`config.mk`:
```
export PLATFORM = asap7
export DESIGN_NAME = memory_arbiter_flat
export DESIGN_NICKNAME = d
export VERILOG_FILES = /design/src/rtl/memory_arbiter_pkg.sv /design/src/rtl/memory_arbiter_if.sv /design/src/rtl/memory_arbiter_block_fill_sequencer.sv /design/src/rtl/memory_arbiter.sv /design/src/flat_wrapper.sv
export SDC_FILE = /design/constraint.sdc
export NUM_CORES = 1
export LEC_CHECK = 0
export BUFFER_PORTS_ARGS = -buffer_cell BUFx2_ASAP7_75t_R
export CORE_MARGIN = 1
export CORE_UTILIZATION = 52
export CORNER = TC
export CTS_BUF_LIST = BUFx16f_ASAP7_75t_R
export CTS_CLUSTER_DIAMETER = 5
export CTS_CLUSTER_SIZE = 12
export DETAILED_ROUTE_END_ITERATION = 10
export PLACE_DENSITY_LB_ADDON = 0.15
export SLEW_MARGIN = 25
export SYNTH_ARGS = -nofsm -noshare
export SYNTH_HDL_FRONTEND = slang
export SYNTH_SLANG_ARGS = --single-unit
export TNS_END_PERCENT = 10
```
`constraint.sdc`:
```
# times in ps, capacitances in fF
create_clock -name clk -period 420 [get_ports clk]
set_input_delay 84 -clock clk [delete_from_list [all_inputs] [get_ports clk]]
set_output_delay 84 -clock clk [all_outputs]
set_load 1 [all_outputs]
```
`src/rtl/memory_arbiter_pkg.sv`:
```
// Shared types and defaults for the unified main-memory arbiter.
// Holds the FSM state encoding, the grant encoding and default sizes.
package memory_arbiter_pkg;

  localparam int BLOCK_WORDS_DEF = 8;
  localparam int ADDR_W_DEF      = 16;
  localparam int DATA_W_DEF      = 16;

  typedef enum logic [1:0] {
    ST_IDLE  = 2'd0,
    ST_FILL  = 2'd1,
    ST_WRITE = 2'd2,
    ST_DONE  = 2'd3
  } state_t;

  typedef enum logic {
    GRANT_I = 1'b0,
    GRANT_D = 1'b1
  } grant_t;

endpackage

```
`src/rtl/memory_arbiter_if.sv`:
```
// Bundle of cache-miss request, memory port and fill-return signals.
// slave = arbiter side, master = caches plus main memory.
interface memory_arbiter_if #(
  parameter int ADDR_W = 16,
  parameter int DATA_W = 16
);
  logic              IRequest;
  logic [ADDR_W-1:0] IAddress;
  logic              DRequest;
  logic [ADDR_W-1:0] DAddress;
  logic              DWriteEnable;
  logic [DATA_W-1:0] DWriteData;
  logic [DATA_W-1:0] MemReadData;
  logic              MemDataValid;
  logic [ADDR_W-1:0] MemAddress;
  logic              MemEnable;
  logic              MemWrite;
  logic [DATA_W-1:0] MemWriteData;
  logic [DATA_W-1:0] IMemData;
  logic [DATA_W-1:0] DMemData;
  logic              IMemDataValid;
  logic              DMemDataValid;
  logic [ADDR_W-1:0] IFillAddress;
  logic [ADDR_W-1:0] DFillAddress;
  logic              IStall;
  logic              DStall;

  modport slave (
    input  IRequest, IAddress, DRequest, DAddress, DWriteEnable, DWriteData,
           MemReadData, MemDataValid,
    output MemAddress, MemEnable, MemWrite, MemWriteData,
           IMemData, DMemData, IMemDataValid, DMemDataValid,
           IFillAddress, DFillAddress, IStall, DStall
  );

  modport master (
    output IRequest, IAddress, DRequest, DAddress, DWriteEnable, DWriteData,
           MemReadData, MemDataValid,
    input  MemAddress, MemEnable, MemWrite, MemWriteData,
           IMemData, DMemData, IMemDataValid, DMemDataValid,
           IFillAddress, DFillAddress, IStall, DStall
  );
endinterface

```
`src/rtl/memory_arbiter_block_fill_sequencer.sv`:
```
// Block-fill address sequencer: aligned base, issue/return counters and
// last-return detect. Offsets never carry out of the block.
module block_fill_sequencer #(
  parameter int BLOCK_WORDS = 8,
  parameter int ADDR_W      = 16
) (
  input  logic              clk,
  input  logic              rst_n,
  input  logic              i_start,
  input  logic [ADDR_W-1:0] i_addr,
  input  logic              i_fill,
  input  logic              i_ret_vld,
  output logic              o_issue_vld,
  output logic [ADDR_W-1:0] o_issue_addr,
  output logic [ADDR_W-1:0] o_ret_addr,
  output logic              o_last_ret
);
  localparam int                CNT_W    = (BLOCK_WORDS > 1) ? $clog2(BLOCK_WORDS) : 1;
  localparam logic [ADDR_W-1:0] OFF_MASK = ADDR_W'(2 * BLOCK_WORDS - 1);
  localparam logic [CNT_W-1:0]  LAST     = CNT_W'(BLOCK_WORDS - 1);

  logic [ADDR_W-1:0] r_base;
  logic [CNT_W-1:0]  r_issue_cnt;
  logic [CNT_W-1:0]  r_ret_cnt;
  logic              r_issue_done;

  assign o_issue_vld  = i_fill & ~r_issue_done;
  assign o_issue_addr = r_base + (ADDR_W'(r_issue_cnt) << 1);
  assign o_ret_addr   = r_base + (ADDR_W'(r_ret_cnt) << 1);
  assign o_last_ret   = i_ret_vld & (r_ret_cnt == LAST);

  always_ff @(posedge clk or negedge rst_n) begin
    if (!rst_n) begin
      r_base       <= '0;
      r_issue_cnt  <= '0;
      r_ret_cnt    <= '0;
      r_issue_done <= 1'b0;
    end else if (i_start) begin
      r_base       <= i_addr & ~OFF_MASK;
      r_issue_cnt  <= '0;
      r_ret_cnt    <= '0;
      r_issue_done <= 1'b0;
    end else begin
      // issue side stops after the last word; returns keep counting
      if (o_issue_vld) begin
        r_issue_cnt <= r_issue_cnt + 1'b1;
        if (r_issue_cnt == LAST) r_issue_done <= 1'b1;
      end
      if (i_ret_vld) r_ret_cnt <= r_ret_cnt + 1'b1;
    end
  end

endmodule

```
`src/rtl/memory_arbiter.sv`:
```
// Unified main-memory arbiter between I-cache and D-cache misses.
// D has fixed priority; grants run to completion and end in a one-cycle DONE.
module memory_arbiter
  import memory_arbiter_pkg::*;
#(
  parameter int BLOCK_WORDS = BLOCK_WORDS_DEF,
  parameter int ADDR_W      = ADDR_W_DEF,
  parameter int DATA_W      = DATA_W_DEF
) (
  input  logic             clk,
  input  logic             rst,
  memory_arbiter_if.slave  bus
);
  state_t            r_state, w_state_nxt;
  grant_t            r_grant, w_grant_nxt;
  logic              w_start;
  logic              w_latch_wr;
  logic [ADDR_W-1:0] w_req_addr;
  logic [ADDR_W-1:0] r_waddr;
  logic [DATA_W-1:0] r_wdata;
  logic              w_fill;
  logic              w_write;
  logic              w_done;
  logic              w_ret_vld;
  logic              w_issue_vld;
  logic              w_last_ret;
  logic [ADDR_W-1:0] w_issue_addr;
  logic [ADDR_W-1:0] w_ret_addr;
  logic              w_i_vld;
  logic              w_d_vld;

  assign w_fill     = (r_state == ST_FILL);
  assign w_write    = (r_state == ST_WRITE);
  assign w_done     = (r_state == ST_DONE);
  // returns outside FILL belong to reads issued before a reset
  assign w_ret_vld  = bus.MemDataValid & w_fill;
  assign w_req_addr = bus.DRequest ? bus.DAddress : bus.IAddress;

  block_fill_sequencer #(
    .BLOCK_WORDS(BLOCK_WORDS),
    .ADDR_W     (ADDR_W)
  ) u_seq (
    .clk         (clk),
    .rst_n       (rst),
    .i_start     (w_start),
    .i_addr      (w_req_addr),
    .i_fill      (w_fill),
    .i_ret_vld   (w_ret_vld),
    .o_issue_vld (w_issue_vld),
    .o_issue_addr(w_issue_addr),
    .o_ret_addr  (w_ret_addr),
    .o_last_ret  (w_last_ret)
  );

  always_ff @(posedge clk or negedge rst) begin
    if (!rst) begin
      r_state <= ST_IDLE;
      r_grant <= GRANT_I;
    end else begin
      r_state <= w_state_nxt;
      r_grant <= w_grant_nxt;
    end
  end

  always_ff @(posedge clk) begin
    if (w_latch_wr) begin
      r_waddr <= bus.DAddress;
      r_wdata <= bus.DWriteData;
    end
  end

  always_comb begin
    w_state_nxt = r_state;
    w_grant_nxt = r_grant;
    w_start     = 1'b0;
    w_latch_wr  = 1'b0;
    unique case (r_state)
      ST_IDLE: begin
        if (bus.DRequest) begin
          w_grant_nxt = GRANT_D;
          w_start     = 1'b1;
          if (bus.DWriteEnable) begin
            w_latch_wr  = 1'b1;
            w_state_nxt = ST_WRITE;
          end else begin
            w_state_nxt = ST_FILL;
          end
        end else if (bus.IRequest) begin
          w_grant_nxt = GRANT_I;
          w_start     = 1'b1;
          w_state_nxt = ST_FILL;
        end
      end
      ST_FILL:  if (w_last_ret) w_state_nxt = ST_DONE;
      ST_WRITE: w_state_nxt = ST_DONE;
      ST_DONE:  w_state_nxt = ST_IDLE;
      default:  w_state_nxt = ST_IDLE;
    endcase
  end

  assign w_i_vld = w_ret_vld & (r_grant == GRANT_I);
  assign w_d_vld = w_ret_vld & (r_grant == GRANT_D);

  assign bus.MemEnable    = w_issue_vld | w_write;
  assign bus.MemWrite     = w_write;
  assign bus.MemAddress   = w_issue_vld ? w_issue_addr : (w_write ? r_waddr : '0);
  assign bus.MemWriteData = w_write ? r_wdata : '0;

  assign bus.IMemDataValid = w_i_vld;
  assign bus.DMemDataValid = w_d_vld;
  assign bus.IMemData      = w_i_vld ? bus.MemReadData : '0;
  assign bus.DMemData      = w_d_vld ? bus.MemReadData : '0;
  assign bus.IFillAddress  = w_i_vld ? w_ret_addr : '0;
  assign bus.DFillAddress  = w_d_vld ? w_ret_addr : '0;

  // stalls are forced low while reset is held so every output reads 0
  assign bus.IStall = rst & bus.IRequest & ~(w_done & (r_grant == GRANT_I));
  assign bus.DStall = rst & bus.DRequest & ~(w_done & (r_grant == GRANT_D));

endmodule

```
`src/flat_wrapper.sv`:
```
// flat-port wrapper written by rule: the top's interface ports become plain ports
module memory_arbiter_flat import memory_arbiter_pkg::*;
#(
  parameter int BLOCK_WORDS = BLOCK_WORDS_DEF,
  parameter int ADDR_W      = ADDR_W_DEF,
  parameter int DATA_W      = DATA_W_DEF
)
  (clk, rst, bus_IRequest, bus_IAddress, bus_DRequest, bus_DAddress, bus_DWriteEnable, bus_DWriteData, bus_MemReadData, bus_MemDataValid, bus_MemAddress, bus_MemEnable, bus_MemWrite, bus_MemWriteData, bus_IMemData, bus_DMemData, bus_IMemDataValid, bus_DMemDataValid, bus_IFillAddress, bus_DFillAddress, bus_IStall, bus_DStall);
  memory_arbiter_if #(.ADDR_W(ADDR_W), .DATA_W(DATA_W)) bus_i ();
  input  logic clk;
  input  logic rst;
  input wire logic [$bits(bus_i.IRequest)-1:0] bus_IRequest;
  input wire logic [$bits(bus_i.IAddress)-1:0] bus_IAddress;
  input wire logic [$bits(bus_i.DRequest)-1:0] bus_DRequest;
  input wire logic [$bits(bus_i.DAddress)-1:0] bus_DAddress;
  input wire logic [$bits(bus_i.DWriteEnable)-1:0] bus_DWriteEnable;
  input wire logic [$bits(bus_i.DWriteData)-1:0] bus_DWriteData;
  input wire logic [$bits(bus_i.MemReadData)-1:0] bus_MemReadData;
  input wire logic [$bits(bus_i.MemDataValid)-1:0] bus_MemDataValid;
  output wire logic [$bits(bus_i.MemAddress)-1:0] bus_MemAddress;
  output wire logic [$bits(bus_i.MemEnable)-1:0] bus_MemEnable;
  output wire logic [$bits(bus_i.MemWrite)-1:0] bus_MemWrite;
  output wire logic [$bits(bus_i.MemWriteData)-1:0] bus_MemWriteData;
  output wire logic [$bits(bus_i.IMemData)-1:0] bus_IMemData;
  output wire logic [$bits(bus_i.DMemData)-1:0] bus_DMemData;
  output wire logic [$bits(bus_i.IMemDataValid)-1:0] bus_IMemDataValid;
  output wire logic [$bits(bus_i.DMemDataValid)-1:0] bus_DMemDataValid;
  output wire logic [$bits(bus_i.IFillAddress)-1:0] bus_IFillAddress;
  output wire logic [$bits(bus_i.DFillAddress)-1:0] bus_DFillAddress;
  output wire logic [$bits(bus_i.IStall)-1:0] bus_IStall;
  output wire logic [$bits(bus_i.DStall)-1:0] bus_DStall;
  assign bus_i.IRequest = bus_IRequest;
  assign bus_i.IAddress = bus_IAddress;
  assign bus_i.DRequest = bus_DRequest;
  assign bus_i.DAddress = bus_DAddress;
  assign bus_i.DWriteEnable = bus_DWriteEnable;
  assign bus_i.DWriteData = bus_DWriteData;
  assign bus_i.MemReadData = bus_MemReadData;
  assign bus_i.MemDataValid = bus_MemDataValid;
  assign bus_MemAddress = bus_i.MemAddress;
  assign bus_MemEnable = bus_i.MemEnable;
  assign bus_MemWrite = bus_i.MemWrite;
  assign bus_MemWriteData = bus_i.MemWriteData;
  assign bus_IMemData = bus_i.IMemData;
  assign bus_DMemData = bus_i.DMemData;
  assign bus_IMemDataValid = bus_i.IMemDataValid;
  assign bus_DMemDataValid = bus_i.DMemDataValid;
  assign bus_IFillAddress = bus_i.IFillAddress;
  assign bus_DFillAddress = bus_i.DFillAddress;
  assign bus_IStall = bus_i.IStall;
  assign bus_DStall = bus_i.DStall;
  memory_arbiter #(.BLOCK_WORDS(BLOCK_WORDS), .ADDR_W(ADDR_W), .DATA_W(DATA_W)) u_core (.clk(clk), .rst(rst), .bus(bus_i));
endmodule
```
==> summary.md <==
| Metric | Value |
|---|---|
| Outcome | finished clean |
| Num ports | 172 |
| Total number of vias | 3653 |
| Internal power contribution | 0.6385 mW |
| Sum of net half-perimeters after detailed placement | 784.6 µm |
| Maximum vdd ir drop | 5524 µV |
| Cell breakdown of the critical path | INVx1 -> OR3x1 -> OAI22x1 -> BUFx2 |
| CP Launch Point | u_core.r_state[1] |
| Wire length on M4 | 109 µm |
| Unrepaired setup endpoints after global routing | false |
| GRT Total Usage | 0.09799 |
| Number of DRC markers after the initial detailed-route iteration | 78 |
| Worst endpoint data arrival time | 301 ps |
| Area of the core | 84.77 µm² |
| Average vias per placed instance | 6.287 |
| Total length of routed M3 wires | 469 µm |
| Maximum buffer depth of the clock tree | 2 |
| Global-route wire length before repair | 1610 µm |
| Buffer cell driving the clock tree root | BUFx16f |
| Crit Path Category | register to primary output |
| Die Area | 126.9 µm² |
| Cells after Synth | 340 |
| Fin crit share | 0.9171 |
| Number of global-route vias before repair | 3642 |
| Post-CTS clock slew at the launch and capture registers of the worst setup and hold paths | 12 ps |
| Count of unique library cells instantiated by Yosys | 26 |
| # setup viols final | 0 |
| Endpoint kind of the worst setup timing path | primary output |
| Diode count | 0 |
| Worst-margin pin slew | 186.4 ps |
| Clock share of power | 0.140 |
| CTS Sinks | 54 |
| Count of max-cap constraint violations | 0 |
| Launch instance of the worst register-to-register path | u_core.r_state[1] |
| Longest individual stage delay on the worst path | 95 ps |
| Final Skew | 3.415 ps |
| Final net count | 582 |
| Starting Density | 0.5268 |
| Synth warnings | 1 |
| # DRC | 0 |
| Maximum achievable frequency | 2596 MHz |
| Sum of negative setup slack | 0 ps |
| Final wirelength | 1016 µm |
| Final design instance area without fill | 59.17 µm² |
| Antenna-violating nets left | 0 |
| Cell Count, Final, Fillers Out | 581 |
| Die height | 11.27 µm |
| Synthesis-stage register bit count | 54 |
| Post-synthesis to final-layout area growth | 32.48% |
| Global route overflow | 0 |
| Area of the mapped netlist | 44.66 µm² |
| Global placer's final weighted congestion | 0.5386 |
| DR top layer | M5 |
| Share of layout cells above drive strength 1 | 0.4542 |
| CP startpoint kind | register |
| Pin count of the biggest net entering global routing | 65 |
| Average wire length per cell after detail routing | 1.749 µm |
| TritonCTS clock tree | done |
| Floorplan die width | 11.27 µm |
| Maximum net fanout on the critical path | 16 |
| Relative contribution of combinational cells to total power | 0.482 |
| Placement Rows | 34 |
| Number of buffers added for setup after CTS | 0 |
| Fraction of power spent switching nets | 0.3736 |
| Final Hold Vio Count | 0 |
| Mean instance size in the synthesized netlist | 0.1314 µm² |
| Area of all sequential standard cells | 17.67 µm² |
| Max transition margin | 0.4176 |
| XOR/XNOR Fraction of Synth Area | 0.003591 |
| Post-DP Area | 57.34 µm² |
| Post-synthesis share of cell area spent on and, or, nand and nor gates | 0.2886 |
| Leakage | 49.16 nW |
| NetSw | 0.3809 mW |
| Slowest stage cell, crit path | OR3x1 |
| Cell family with the largest share of critical-path delay | simple AND/OR/NAND/NOR gates |
| Number of stages on the worst setup path | 4 |
| Area used by multi-input combinational logic | 22.74 µm² |
| Resized cells post-CTS | 0 |
| Largest family of logic cells by synthesized area | simple AND/OR/NAND/NOR gates |
| Share of the yosys chip area belonging to registers | 0.3957 |
| Count of pins over their slew limit | 0 |
| Path type of the worst min-delay path | input pin to asynchronous set/reset pin |
| Critical path buffers and inverters | 2 |
| H-tree Lvls | 2 |
| Sequential cell fraction of total power | 0.378 |
| WP data required | 336 ps |
| Total power per unit cell area | 17230 mW/mm² |
| Hold buffer count at CTS | 0 |
| M2 routed wirelength after detailed routing | 345 µm |
| Final critical delay including setup and external delays | 385.2 ps |
| Placed Cells incl. Taps | 573 |
| Count of filler cells inserted in the layout | 507 |
| Share of synthesized cell area in full adder, half adder and majority cells | 0 |
| Worst R2R Path Depth | 4 |
| Number of buffers created by CTS | 5 |
| Post-synthesis compound-gate area fraction | 0.2171 |
| Clock Latency Late Sink | 42 ps |
| Count of buffers inserted at the top-level ports | 165 |
| First-pass detailed-route iteration total | 4 |
-- cells by family (layout without fill, tap and decap cells) --
| kind of cell | after synthesis | after routing |
|---|---|---|
| and+or+nand+nor | 145 | 145 |
| AOI/OAI and AO/OA | 85 | 85 |
| DFF | 54 | 54 |
| buffers and inverters | 53 | 204 |
| other | 2 | 24 |
| xor gates and xnor gates | 1 | 1 |
-- area by class of cell --
cell class                      count  share of cell area
Clock buffer                        5             0.02711
Clock inverter                      3            0.003696
Inverter                           22             0.01626
Multi-Input combinational cell    231              0.3844
Sequential cell                    54              0.2987
Tap cell                           68             0.03351
Tie cell                           24             0.01774
Timing Repair Buffer              174              0.2186
-- routing by layer --
layer  vias to the layer above  global-route usage
M1                        1442                   -
M2                        1845              0.2050
M3                         261              0.1911
M4                         105             0.03552
M5                           0             0.05094
M6                           0                   0
M7                           -                   0
-- Yosys cell counts (all sizes together) --
library cell   n  area [µm²]
OA211         14       1.633
TIELO          1     0.04374
DFFHQN        32       9.331
NAND2         19       1.779
INV           22      0.9623
OR3            3      0.2624
NOR2          79       6.911
AND3          38       3.324
DFFASRHQN     22       8.340
AND2           2      0.2333
OAI21          5      0.5832
OR4            2      0.2041
OA21           3      0.3062
TIEHI          1     0.04374
OAI22         14       2.041
AOI21         15       1.750
AO21          34       3.383
XOR2           1      0.1604
OR2            2      0.1750
BUF           31       3.193
-- cell usage in the layout, fill, tap and decap left out, types with 2 or more instances in the layout --
cell type,netlist,layout
BUFx2,19,165
NOR2x1,79,79
AND3x1,38,38
DFFHQNx1,32,32
AO21x2,28,28
INVx1,22,23
DFFASRHQNx1,22,22
TIEHIx1,1,22
NAND2x1,17,17
AOI21x1,15,15
OAI22x1,14,14
OA211x2,14,14
BUFx3,5,7
AO21x1,6,6
OAI21x1,5,5
BUFx16f,0,5
OR3x1,3,3
OA21x2,3,3
OR4x1,2,2
NAND2x2,2,2
OR2x2,2,2
TIELOx1,1,2
BUFx6f,4,2
-- power by group through the flow --
| stage | registers, mW | clock network, mW | logic [mW] |
|---|---|---|---|
| finish | 0.385 | 0.143 | 0.492 |
| global route | 0.391 | 0.148 | 0.520 |
| global placement | 0.387 | 0 | 0.489 |
| CTS | 0.385 | 0.144 | 0.497 |
| detailed placement | 0.389 | 0 | 0.495 |
| floorplan | 0.376 | 0 | 0.378 |
-- flip-flops by register name (all words and copies together), names as in the netlist --
register / cells
u_core.u_seq.r_issue_done: 1
u_core.r_state: 2
u_core.r_wdata: 16
u_core.u_seq.r_base: 12
u_core.r_waddr: 16
u_core.u_seq.r_issue_cnt: 3
u_core.u_seq.r_ret_cnt: 3
u_core.r_grant: 1
-- per-stage QoR --
| step | hold slack (ps) | worst slack [ps] | utilization | power [mW] |
|---|---|---|---|---|
| after global placement | 58.12 | 73.23 | 0.6765 | 0.8765 |
| final | 57.81 | 34.82 | 0.6980 | 1.020 |
| after CTS | 58.43 | 34.98 | 0.6980 | 1.027 |
| after floorplan | 56.33 | 124.0 | - | 0.7547 |
| after global routing | 59.09 | 23.80 | 0.6980 | 1.060 |
| after detailed placement | 58.71 | 71.68 | 0.6765 | 0.8838 |
-- path summary, 6_finish.rpt --
path	end	slack, ps
worst max-delay path	bus_MemAddress[5]	35
worst min-delay path	u_core.u_seq.r_base[7]	58
worst max register to register	u_core.u_seq.r_issue_cnt[0]	148
worst min register to register	u_core.u_seq.r_issue_done	58
max in group asynchronous	u_core.u_seq.r_base[4]	337
min in group clk	u_core.u_seq.r_issue_done	58
No activity file was read; power rests on OpenSTA's default activity.
